[src/rtl/motorctl_pkg.sv]
// Shared definitions for the motor channel controller: register map,
// CTRL/STATUS bit positions and the freeze handshake state type.
package motorctl_pkg;

    localparam logic [2:0] ADDR_DUTY      = 3'd0;
    localparam logic [2:0] ADDR_CTRL      = 3'd1;
    localparam logic [2:0] ADDR_FILTDIV   = 3'd2;
    localparam logic [2:0] ADDR_PWMDIV    = 3'd3;
    localparam logic [2:0] ADDR_COUNTL    = 3'd4;
    localparam logic [2:0] ADDR_COUNTH    = 3'd5;
    localparam logic [2:0] ADDR_WDTRELOAD = 3'd6;
    localparam logic [2:0] ADDR_STATUS    = 3'd7;

    localparam int CTRL_RUN    = 0;
    localparam int CTRL_ENPWM  = 1;
    localparam int CTRL_INVPWM = 2;
    localparam int CTRL_INVPH  = 3;
    localparam int CTRL_WDTEN  = 4;

    localparam int STAT_FREEZE  = 0;
    localparam int STAT_WDTTRIP = 1;
    localparam int STAT_FRZTO   = 2;

    typedef enum logic {
        FRZ_IDLE   = 1'b0,
        FRZ_FROZEN = 1'b1
    } frz_state_t;

endpackage

[src/rtl/cediv.sv]
// 8-bit programmable clock-enable divider: ce is high one clock in every
// div+1. restart zeroes the count so the next pulse lands div+1 clocks later.
module cediv (
    input  logic       clk,
    input  logic       reset,
    input  logic [7:0] div,
    input  logic       restart,
    output logic       ce
);

    logic [7:0] cnt;

    // >= rather than == so a stale count above a new divisor cannot stall
    assign ce = (cnt >= div);

    // count up to the divisor, wrap on the enable, zero on restart
    always_ff @(posedge clk) begin
        if (reset || restart)
            cnt <= 8'd0;
        else if (ce)
            cnt <= 8'd0;
        else
            cnt <= cnt + 8'd1;
    end

endmodule

[src/rtl/motorchannelctl.sv]
// Host-side controller for one brushed DC motor channel: configuration
// registers, clock-enable dividers, PWM duty load, atomic tach-count read
// via the freeze handshake, and a duty-refresh watchdog.
module motorchannelctl
    import motorctl_pkg::*;
#(
    parameter int WDT_PRESC   = 10,
    parameter int FRZ_TIMEOUT = 255
) (
    input  logic       clk,
    input  logic       reset,
    input  logic [2:0] addr,
    input  logic [7:0] wrtdata,
    input  logic       wr,
    input  logic       rd,
    output logic [7:0] rddata,
    input  logic [7:0] countl,
    input  logic [7:0] counth,
    output logic       filterce,
    output logic       pwmcntce,
    output logic       pwmldce,
    output logic [7:0] pwmdata,
    output logic       freeze,
    output logic       invphase,
    output logic       invertpwm,
    output logic       enablepwm,
    output logic       run
);

    // freeze lasts exactly FRZ_TIMEOUT clocks, so the counter starts one short
    localparam logic [15:0] TMO_LOAD = 16'((FRZ_TIMEOUT > 0) ? FRZ_TIMEOUT - 1 : 0);

    logic [7:0]           filtdiv, pwmdiv, wdtreload, wdtcnt;
    logic                 wdten, wdttrip, frzto;
    logic [WDT_PRESC-1:0] presc;
    logic [15:0]          tmo, tmo_nx;
    frz_state_t           state, state_nx;
    logic                 frzto_set;

    logic wr_duty, wr_ctrl, wr_filt, wr_pwm, wr_wdtr, wr_stat;
    logic rd_countl, rd_counth;
    logic wdtick, wdreload, wddec, trip;

    assign wr_duty   = wr && (addr == ADDR_DUTY);
    assign wr_ctrl   = wr && (addr == ADDR_CTRL);
    assign wr_filt   = wr && (addr == ADDR_FILTDIV);
    assign wr_pwm    = wr && (addr == ADDR_PWMDIV);
    assign wr_wdtr   = wr && (addr == ADDR_WDTRELOAD);
    assign wr_stat   = wr && (addr == ADDR_STATUS);
    assign rd_countl = rd && (addr == ADDR_COUNTL);
    assign rd_counth = rd && (addr == ADDR_COUNTH);

    // a reload in the same cycle as a tick always wins over the decrement
    assign wdtick   = &presc;
    assign wdreload = wr_duty || (wr_ctrl && wrtdata[CTRL_WDTEN]);
    assign wddec    = wdtick && wdten && run && !wdreload;
    assign trip     = wddec && (wdtcnt <= 8'd1);

    assign freeze = (state == FRZ_FROZEN);

    cediv u_filtdiv (
        .clk     (clk),
        .reset   (reset),
        .div     (filtdiv),
        .restart (wr_filt),
        .ce      (filterce)
    );

    cediv u_pwmdiv (
        .clk     (clk),
        .reset   (reset),
        .div     (pwmdiv),
        .restart (wr_pwm),
        .ce      (pwmcntce)
    );

    // configuration registers; a watchdog trip overrides a concurrent run write
    always_ff @(posedge clk) begin
        if (reset) begin
            run       <= 1'b0;
            enablepwm <= 1'b0;
            invertpwm <= 1'b0;
            invphase  <= 1'b0;
            wdten     <= 1'b0;
            filtdiv   <= 8'd0;
            pwmdiv    <= 8'd0;
            wdtreload <= 8'd0;
        end else begin
            if (wr_ctrl) begin
                run       <= wrtdata[CTRL_RUN];
                enablepwm <= wrtdata[CTRL_ENPWM];
                invertpwm <= wrtdata[CTRL_INVPWM];
                invphase  <= wrtdata[CTRL_INVPH];
                wdten     <= wrtdata[CTRL_WDTEN];
            end
            if (trip)
                run <= 1'b0;
            if (wr_filt)
                filtdiv <= wrtdata;
            if (wr_pwm)
                pwmdiv <= wrtdata;
            if (wr_wdtr)
                wdtreload <= wrtdata;
        end
    end

    // duty register and the one-cycle load pulse that follows a DUTY write
    always_ff @(posedge clk) begin
        if (reset) begin
            pwmdata <= 8'd0;
            pwmldce <= 1'b0;
        end else begin
            pwmldce <= wr_duty;
            if (wr_duty)
                pwmdata <= wrtdata;
        end
    end

    // watchdog prescaler and down-counter
    always_ff @(posedge clk) begin
        if (reset) begin
            presc  <= '0;
            wdtcnt <= 8'd0;
        end else begin
            presc <= presc + 1'b1;
            if (wdreload)
                wdtcnt <= wdtreload;
            else if (wddec)
                wdtcnt <= (wdtcnt <= 8'd1) ? 8'd0 : wdtcnt - 8'd1;
        end
    end

    // sticky status flags: a new set beats a write-1-to-clear
    always_ff @(posedge clk) begin
        if (reset) begin
            wdttrip <= 1'b0;
            frzto   <= 1'b0;
        end else begin
            wdttrip <= (wdttrip && !(wr_stat && wrtdata[STAT_WDTTRIP])) || trip;
            frzto   <= (frzto && !(wr_stat && wrtdata[STAT_FRZTO])) || frzto_set;
        end
    end

    // freeze FSM state and timeout register
    always_ff @(posedge clk) begin
        if (reset) begin
            state <= FRZ_IDLE;
            tmo   <= 16'd0;
        end else begin
            state <= state_nx;
            tmo   <= tmo_nx;
        end
    end

    // freeze FSM next state: COUNTH read releases, COUNTL read (re)arms
    always_comb begin
        state_nx  = state;
        tmo_nx    = tmo;
        frzto_set = 1'b0;
        case (state)
            FRZ_IDLE: begin
                if (rd_countl) begin
                    state_nx = FRZ_FROZEN;
                    tmo_nx   = TMO_LOAD;
                end
            end
            FRZ_FROZEN: begin
                if (rd_counth) begin
                    state_nx = FRZ_IDLE;
                end else if (rd_countl) begin
                    tmo_nx = TMO_LOAD;
                end else if (tmo == 16'd0) begin
                    state_nx  = FRZ_IDLE;
                    frzto_set = 1'b1;
                end else begin
                    tmo_nx = tmo - 16'd1;
                end
            end
            default: state_nx = FRZ_IDLE;
        endcase
    end

    // registered read mux; rddata holds between reads
    always_ff @(posedge clk) begin
        if (reset) begin
            rddata <= 8'd0;
        end else if (rd) begin
            case (addr)
                ADDR_CTRL:      rddata <= {3'b000, wdten, invphase, invertpwm, enablepwm, run};
                ADDR_FILTDIV:   rddata <= filtdiv;
                ADDR_PWMDIV:    rddata <= pwmdiv;
                ADDR_COUNTL:    rddata <= countl;
                ADDR_COUNTH:    rddata <= counth;
                ADDR_WDTRELOAD: rddata <= wdtreload;
                ADDR_STATUS:    rddata <= {5'b00000, frzto, wdttrip, freeze};
                default:        rddata <= 8'd0;
            endcase
        end
    end

endmodule

[config.mk]
export PLATFORM = ihp-sg13g2
export DESIGN_NAME = motorchannelctl
export DESIGN_NICKNAME = d
export VERILOG_FILES = /design/src/rtl/motorctl_pkg.sv /design/src/rtl/cediv.sv /design/src/rtl/motorchannelctl.sv
export SDC_FILE = /design/constraint.sdc
export NUM_CORES = 1
export LEC_CHECK = 0
export ABC_AREA = 1
export BUFFER_PORTS_ARGS = -buffer_cell sg13g2_buf_2
export CORE_UTILIZATION = 50
export CTS_CLUSTER_SIZE = 5
export DETAILED_ROUTE_END_ITERATION = 10
export PLACE_DENSITY = 0.7
export SLEW_MARGIN = 20
export SYNTH_ARGS = -nofsm -noshare
export SYNTH_HDL_FRONTEND = slang
export SYNTH_SLANG_ARGS = --single-unit
[constraint.sdc]
create_clock -name clk -period 3.2 [get_ports clk]
set_input_delay 0.64 -clock clk [delete_from_list [all_inputs] [get_ports clk]]
set_output_delay 0.64 -clock clk [all_outputs]
set_load 0.02 [all_outputs]
==> results.toml, run 1 <==
[timing]
drv_fanout = 1
fmax_ghz = 0.492
max_slew_margin = 0.788
finalCritPeriodShare = 0.635
worst_pin_slew_ps = 532
setup_tns_ps = 0
period_minus_slack_ps = 2030
slew_violations = 0
finalSetupViolations = 0
skew_ps = 5.44
timing.final.hold_violations = 0
rsz0062_at_grt = "false"

[floorplan]
die_area_um2 = 29600
coreArea_um2 = 18100
rows = 35
start_util = 0.519
die_h_um = 172
die_w_um = 172
ios = 55
tapCellCount = 0

[logic_synthesis]
synth-xor-area-share = 0.0139
ys_top_cells_by_area = "dfrbpq_1 (52%), nor2_1 (6.0%), a21oi_1 (6.0%)"
synth.mux.area_fraction = 0
synthesis.instances = 634
syn_area_um2 = 9400
synth_comb_area_leader = "simple AND/OR/NAND/NOR gates"
yosysUniqueCellTypes = 32
yosys.area_share.simple = 0.222
synth_common_cells = "dfrbpq_1 (99), inv_1 (91), nor2_1 (78)"
synth_compound_area_frac = 0.165
yosysTopAreaCellShare = 0.516
yosys.area.top_type = "dfrbpq_1"
syn_avg_cell_area_um2 = 14.8
synth.most_common_cell = "dfrbpq_1"
yosysSeqAreaShare = 0.516
synth_seq_cells = 99
ys.flop_type = "dfrbpq_1"
yosys_warnings = 1

[final_layout]
syn2layout_area_growth_pct = 17.1
fin_nets = 842
final_cells = 822
diodes = 0
drive_gt1_frac = 0.120

[cts]
clock_latency_ps = 340
htree_levels = 4
cts_buffers = 17
hold_buffers = 0
root_buffer = "buf_4"
cts.sinks = 99
cts_max_path_buffers = 2
cts_tree = "done"
ctsResizeCount = 0
clk_pin_slew_ps = 40
postCtsSetupBuffers = 0

[power]
peakVddDrop_mv = 4.49
comb_power_share = 0.079
power_leakage_uw = 0.482
cell_internal_pwr_uw = 2180
p_sw_frac = 0.181
power.share.clock = 0.267
p_sw_uw = 481
pwr-share-seq = 0.655
pwr_density_cell_nw_per_um2 = 242
finalPower_uw = 2670

[critical_path]
rrSetupSlack_ps = 1170
cpPeakStageDelay_ps = 220
path_class = "reg -> reg"
path_max_fanout = 8
cp-start-kind = "register"
path_buf_inv = 2
critPathMostFrequentCell = "nand3_1"
crit_chain = "nor2_2, nand3_1, nor3_2, nand3_1, nor3_2, nand3_1, nor3_2, nand3_1, buf_1, buf_1, nand3_1, nand2_1, nor2_1"
worstPathRequired_ps = 3420
arrival_ps = 2250
critPathSlowestCell = "dfrbpq_1"
cp_top_family = "simple AND/OR/NAND/NOR gates"
crit_path_end_kind = "register"

[placement]
gp_congestion = 0.501
dp_hpwl_mm = 14.6
io_buffers = 54
dpl.cell_count = 792

[status]
status = "complete, but fails checks"
violations = "fanout limit"

[drt]
ant_nets = 0
viasPerCell = 5.56
vias = 4573
drt-initial-drc-count = 226
drt_pass1_iterations = 4
wl_per_cell_um = 22.2
drcViolationCount = 0
wl_mm = 18.2

[global_route]
overflow = 0
grt_pass1_wl_mm = 29.2
grt_pass1_vias = 4594
antenna_found_initial = 0
track_usage = 0.0861
grt_start_max_net_pins = 17

[job]
cap_violations = 0

[worst_hold_path]
min_path_type = "reg -> reg"
[cell usage in the layout, fill, tap and decap left out, types with 20 or more instances in the layout]
cell type / instances
a21oi_1: 62
a22oi_1: 22
buf_1: 28
buf_2: 54
dfrbpq_1: 99
inv_1: 104
nand2_1: 75
nand3_1: 20
nor2_1: 78
nor3_1: 33
o21ai_1: 60
tiehi: 99
[stage by stage]
stage / cell area (um^2) / hold slack [ps] / worst slack [ps] / util
6_report: 11000 / 272 / 1170 / 0.608
5_1_grt: 11000 / 287 / 940 / 0.608
4_1_cts: 11000 / 276 / 1200 / 0.608
3_5_place_dp: 10500 / 264 / 1030 / 0.583
3_3_place_gp: 10500 / 256 / 1090 / 0.583
2_1_floorplan: 10100 / 244 / 1350 / -
[cell families (layout without fill, tap and decap cells)]
| family | after synthesis | in the layout |
|---|---|---|
| and+or+nand+nor | 251 | 251 |
| other | 1 | 99 |
| AOI/OAI and AO/OA | 158 | 158 |
| buffers and inverters | 116 | 206 |
| xor gates and xnor gates | 9 | 9 |
| DFF | 99 | 99 |
[power by group through the flow]
stage               clock network, uW  logic (uW)  registers (uW)
finish                            711         210            1740
global route                      773         236            1750
CTS                               730         208            1740
detailed placement                  0         207            1760
global placement                    0         202            1760
floorplan                           0         139            1760
[layer usage]
| metal | global-route usage | vias up | wire (um) |
|---|---|---|---|
| Metal3 | 0.135 | 95 | 7910 |
| Metal2 | 0.218 | 2028 | 9770 |
| Metal5 | 0 | - | 0 |
| Metal4 | 0.000613 | 0 | 559 |
| Metal1 | - | 2450 | - |
[cell type report]
class                           instances  area [um^2]
Fill cell                            1005         7090
Timing Repair Buffer                   82          693
Clock inverter                         13         70.8
Tie cell                               99          719
Inverter                               94          521
Multi-Input combinational cell        418         3760
Clock buffer                           17          392
Sequential cell                        99         4850
[final timing paths]
kind / start / end / depth (start not counted)
worst min register to register: presc[0] / presc[0] / 1
worst max-delay path: tmo[0] / tmo[9] / 13
worst min-delay path: presc[0] / presc[0] / 1
worst max register to register: tmo[0] / tmo[9] / 13
[sequential cells by signal (all words and copies together), names as in the netlist]
| register | count |
|---|---|
| filtdiv | 8 |
| pwmdiv | 8 |
| rddata | 8 |
| invphase | 1 |
| u_filtdiv.cnt | 8 |
| presc | 10 |
| invertpwm | 1 |
| wdten | 1 |
| pwmldce | 1 |
| wdtreload | 8 |
| u_pwmdiv.cnt | 8 |
| wdtcnt | 8 |
| wdttrip | 1 |
| enablepwm | 1 |
| frzto | 1 |
| tmo | 16 |
| freeze | 1 |
| run | 1 |
| pwmdata | 8 |
Power figures use the tool's default switching activity.
==> inputs of run 2 (changes only) <==
--- a/config.mk
+++ b/config.mk
@@ -5,7 +5,7 @@
 export SDC_FILE = /design/constraint.sdc
 export NUM_CORES = 1
 export LEC_CHECK = 0
-export ABC_AREA = 1
+export ABC_AREA = 0
 export BUFFER_PORTS_ARGS = -buffer_cell sg13g2_buf_2
 export CORE_UTILIZATION = 50
 export CTS_CLUSTER_SIZE = 5
==> constraint.sdc (replaced) <==
create_clock -name clk -period 2.1 [get_ports clk]
set_input_delay 0.42 -clock clk [delete_from_list [all_inputs] [get_ports clk]]
set_output_delay 0.42 -clock clk [all_outputs]
set_load 0.02 [all_outputs]
==> run 2 against run 1 <==
The flow still finishes with violations (fanout limit). Via count is 6.8% higher. Worst setup slack worse by 750 ps. Area after synthesis is 6.9% higher. Design area is 7.8% higher. Sequential share of layout area is 3.2 points lower. Clock skew is 2.4 ps lower. Final cell count is 1.8% lower. Combinational power is 51% higher. Synthesized cell count stayed put. Flip-flop and latch count stayed put. Utilization is 0.70 points lower. Critical endpoint is now filterce. Largest cell class unchanged.
==> results.toml, run 2 <==
[drt]
drt-initial-drc-count = 265
wl_per_cell_um = 24.4
ant_nets = 0
drcViolationCount = 0
viasPerCell = 6.05
wl_mm = 19.7
drt_pass1_iterations = 4
vias = 4882

[final_layout]
drive_gt1_frac = 0.102
regMostFlops = "tmo"
largest_register_ffs = 16
finalInstanceArea_um2 = 11900
fin_util = 0.601
diodes = 0
reg.largest.list = "tmo x16, presc x10"
syn2layout_area_growth_pct = 18.1
fin_nets = 827
final_cell_mix = "dfrbpq_1 (99), tiehi (99), nand2_1 (97)"

[cts]
ctsResizeCount = 0
cts_buffers = 17
postCtsSetupBuffers = 0
root_buffer = "buf_8"
hold_buffers = 0
clock_latency_ps = 300
cts_tree = "done"
clk_pin_slew_ps = 30
cts_max_path_buffers = 2
htree_levels = 4
cts.sinks = 99

[timing]
finalCritPeriodShare = 0.798
skew_ps = 3.09
worst_pin_slew_ps = 441
max_slew_margin = 0.824
finalSetupViolations = 0
period_minus_slack_ps = 1680
rsz0062_at_grt = "false"
timing.final.ws_setup_ps = 424
setup_tns_ps = 0
drv_fanout = 1
slew_violations = 0
timing.final.hold_violations = 0
fmax_ghz = 0.597

[critical_path]
path_max_fanout = 6
arrival_ps = 1260
crit_path_end_kind = "output port"
path_class = "reg -> out"
worstPathRequired_ps = 1680
cp-start-kind = "register"

[logic_synthesis]
ys.flop_type = "dfrbpq_1"
ys_top_cells_by_area = "dfrbpq_1 (48%), nand2_1 (7.0%), a21oi_1 (5.5%)"
yosys_warnings = 1
synth_common_cells = "dfrbpq_1 (99), nand2_1 (97), a21oi_1 (61)"
synth.most_common_cell = "dfrbpq_1"
yosysTopAreaCellShare = 0.483
synthesis.instances = 634
syn_area_um2 = 10000
syn_avg_cell_area_um2 = 15.8
yosysUniqueCellTypes = 39
synth_seq_cells = 99
yosys.area.top_type = "dfrbpq_1"
yosysSeqAreaShare = 0.483

[global_route]
grt_pass1_wl_mm = 31.7
antenna_found_initial = 0
grt_start_max_net_pins = 17
overflow = 0
track_usage = 0.0881
grt_pass1_vias = 4842

[placement]
gp_congestion = 0.475
io_buffers = 54
dp_slack_ps = 386
place_area_um2 = 11000
dp_hpwl_mm = 15.4

[job]
cap_violations = 0

[power]
pwr_density_cell_nw_per_um2 = 395
finalPower_uw = 4690
power_leakage_uw = 0.548
peakVddDrop_mv = 4.22

[floorplan]
die_area_um2 = 31200
tapCellCount = 0
ios = 55
coreArea_um2 = 19700
die_h_um = 177
start_util = 0.509
die_w_um = 177
rows = 37

[worst_hold_path]
min_path_type = "reg -> reg"

[status]
violations = "fanout limit"
status = "complete, but fails checks"
-- run 2: final timing paths --
check,start,to,slack [ps],depth (start not counted)
worst max-delay path,u_filtdiv.cnt[4],filterce,420,6
worst min-delay path,tmo[15],tmo[15],290,1
worst max register to register,tmo[0],tmo[5],600,5
worst min register to register,tmo[15],tmo[15],290,1
-- run 2: kinds of logic after synthesis --
logic type,synth area share
other,0.000722
AO/OA/AOI/OAI,0.141
buffers and inverters,0.0549
AND/OR/NAND/NOR,0.258
multiplexers,0.0293
flip-flops,0.483
XOR/XNOR,0.0332
-- run 2: power breakdown --
part	switching, uW	internal (uW)
clock	571	1160
sequential	29.8	2610
combinational	203	115
total	803	3890
-- run 2: area by class of cell --
class | instances | area [um^2]
repair buffers | 86 | 724
tie cells | 99 | 719
clock inverters | 13 | 70.8
multi-input cells | 472 | 4640
inverters | 21 | 114
fillers | 1071 | 7870
flip-flops and latches | 99 | 4850
clock buffers | 17 | 749
-- run 2: worst max-delay path, stage by stage (launching register included) --
cell and delay (ps):
dfrbpq_1 240, nor2b_1 60, o21ai_1 150, nand2_1 90, a221oi_1 190, or2_1 130
buf_2 100
-- run 2: layer usage --
metal	global-route usage	up-vias	part of all wire	wire (um)
Metal1	-	2525	-	-
Metal2	0.237	2240	0.56	11100
Metal3	0.126	117	0.40	7920
Metal4	0.00203	0	0.035	692
Metal5	0	-	0	0
-- run 2: metrics by stage --
step | std cells | hold slack, ps
floorplan | 732 | 268
global placement | 777 | 282
detailed placement | 777 | 287
CTS | 807 | 295
global route | 807 | 305
finish | 807 | 291
==> inputs of run 3 (changes only) <==
--- a/config.mk
+++ b/config.mk
@@ -5,7 +5,7 @@
 export SDC_FILE = /design/constraint.sdc
 export NUM_CORES = 1
 export LEC_CHECK = 0
-export ABC_AREA = 0
+export ABC_AREA = 1
 export BUFFER_PORTS_ARGS = -buffer_cell sg13g2_buf_2
 export CORE_UTILIZATION = 50
 export CTS_CLUSTER_SIZE = 5
==> constraint.sdc (replaced) <==
create_clock -name clk -period 1.6 [get_ports clk]
set_input_delay 0.32 -clock clk [delete_from_list [all_inputs] [get_ports clk]]
set_output_delay 0.32 -clock clk [all_outputs]
set_load 0.02 [all_outputs]
==> run 3 against run 2 <==
The run ends with fanout limit, setup timing unresolved. Total power increased by 16%. Final cell count increased by 12%. Design area is 0.89% lower. Die area down 5.2%. Non-clock buffer count up 81. Routed wire length is 0.19% lower. Register-to-register slack worse by 660 ps. First-iteration DRC count grew 11%. Clock power fell by 18%.
==> results.toml, run 3 (synthesis gave the netlist of run 1 again) <==
[status]
status = "complete, but fails checks"
violations = "fanout limit, setup timing"

[floorplan]
die_w_um = 172
ios = 55
die_area_um2 = 29600
start_util = 0.519
tapCellCount = 0
die_h_um = 172
rows = 35
coreArea_um2 = 18100

[final_layout]
finalInstanceArea_um2 = 11800
largest_register_ffs = 16
final_common_cell = "buf_1"
final_cell_mix = "buf_1 (103), tiehi (99), inv_1 (97)"
fin_nets = 927
drive_gt1_frac = 0.150
final_cells = 907
regMostFlops = "tmo"
reg.largest.list = "tmo x16, presc x10"
fin_util = 0.650
syn2layout_area_growth_pct = 25.1
diodes = 0

[critical_path]
crit_path_end_kind = "register"
crit_chain = "nor2_2, nand3_1, nor3_2, nand3_1, nor3_2, nand3_1, nor3_2, buf_1, buf_1, buf_1, buf_1, buf_1, a21o_1, a21oi_1"
critPathMostFrequentCell = "buf_1"
arrival_ps = 1880
setup.worst_path.start = "tmo[1]"
critPathSlowestCell = "dfrbpq_2"
path_max_fanout = 2
path_class = "reg -> reg"
worstPathRequired_ps = 1820
cp-start-kind = "register"
rr_startpoint = "tmo[1]"
cpPeakStageDelay_ps = 190

[placement]
dpl.cell_count = 821
gp_congestion = 0.513
dp_slack_ps = -65.1
io_buffers = 54
dp_hpwl_mm = 14.9
place_area_um2 = 10800

[cts]
htree_levels = 4
clock_latency_ps = 340
root_buffer = "buf_4"
cts_tree = "done"
cts_buffers = 17
cts_max_path_buffers = 2
cts.sinks = 99
clk_pin_slew_ps = 40

[timing]
timing.final.hold_violations = 0
setup_tns_ps = -347
finalCritPeriodShare = 1.04
timing.final.ws_setup_ps = -64.0
worst_pin_slew_ps = 327
slew_violations = 0
rsz0062_at_grt = "true"
drv_fanout = 1
max_slew_margin = 0.870
skew_ps = 5.36
period_minus_slack_ps = 1660
finalSetupViolations = 15
fmax_ghz = 0.601

[drt]
wl_metal3_mm = 8.26
metal2_length_mm = 10.5
drcViolationCount = 0
drt-initial-drc-count = 293
ant_nets = 0
wl_per_cell_um = 21.7
wl_metal4_um = 869
routed.top_layer = "Metal4"
viasPerCell = 5.52
drt_pass1_iterations = 4
vias = 5007
wl_mm = 19.6

[global_route]
grt_pass1_vias = 4764
overflow = 0
grt_pass1_wl_mm = 30.3
antenna_found_initial = 0
track_usage = 0.0896
grt_start_max_net_pins = 17

[power]
pwr_density_cell_nw_per_um2 = 464
power_leakage_uw = 0.447
peakVddDrop_mv = 8.61

[worst_hold_path]
min_from = "reset"
min_path_type = "in -> reg"

[job]
cap_violations = 0
run 3: repair_timing:
item | in CTS | in global routing
endpoints found under the setup margin | 10 | 28
gates resized for setup | 8 | 25
pin swaps | 6 | 15
setup buffers | 25 | 35
hold buffers | 0 | 0
run 3: critical path, delay by kind of cell, from the launching register on:
family | cells | cell delay [ps]
AND/OR/NAND/NOR | 7 | 820
flip-flops | 1 | 190
AO/OA/AOI/OAI | 2 | 150
buffers and inverters | 5 | 390
run 3: final timing paths:
path                to  slack, ps  cells past startpoint
min          wdtcnt[3]        160                      2
max reg2reg    tmo[15]        -60                     14
min reg2reg   presc[0]        270                      1
max            tmo[15]        -60                     14
run 3: where the power goes:
group | internal [uW] | switching (uW)
Clock | 780 | 635
Combinational | 222 | 324
Sequential | 3450 | 43.7
run 3: layer usage:
metal / track usage / vias to the layer above
Metal3: 0.138 / 147
Metal1: - / 2620
Metal2: 0.228 / 2240
Metal5: 0 / -
Metal4: 0.00245 / 0
run 3: final cells by class:
class	instances	area, um^2
timing repair buffer	167	1370
multi-input combinational	418	3800
inverter	94	537
clock inverter	13	70.8
fill	942	6340
tie	99	719
clock buffer	17	392
sequential	99	4870
run 3: stage by stage:
step | hold slack [ps] | power [uW]
after detailed placement | 263 | 3960
after floorplan | 244 | 3810
after CTS | 138 | 5420
final | 158 | 5460
after global placement | 256 | 3950
after global routing | 133 | 5650
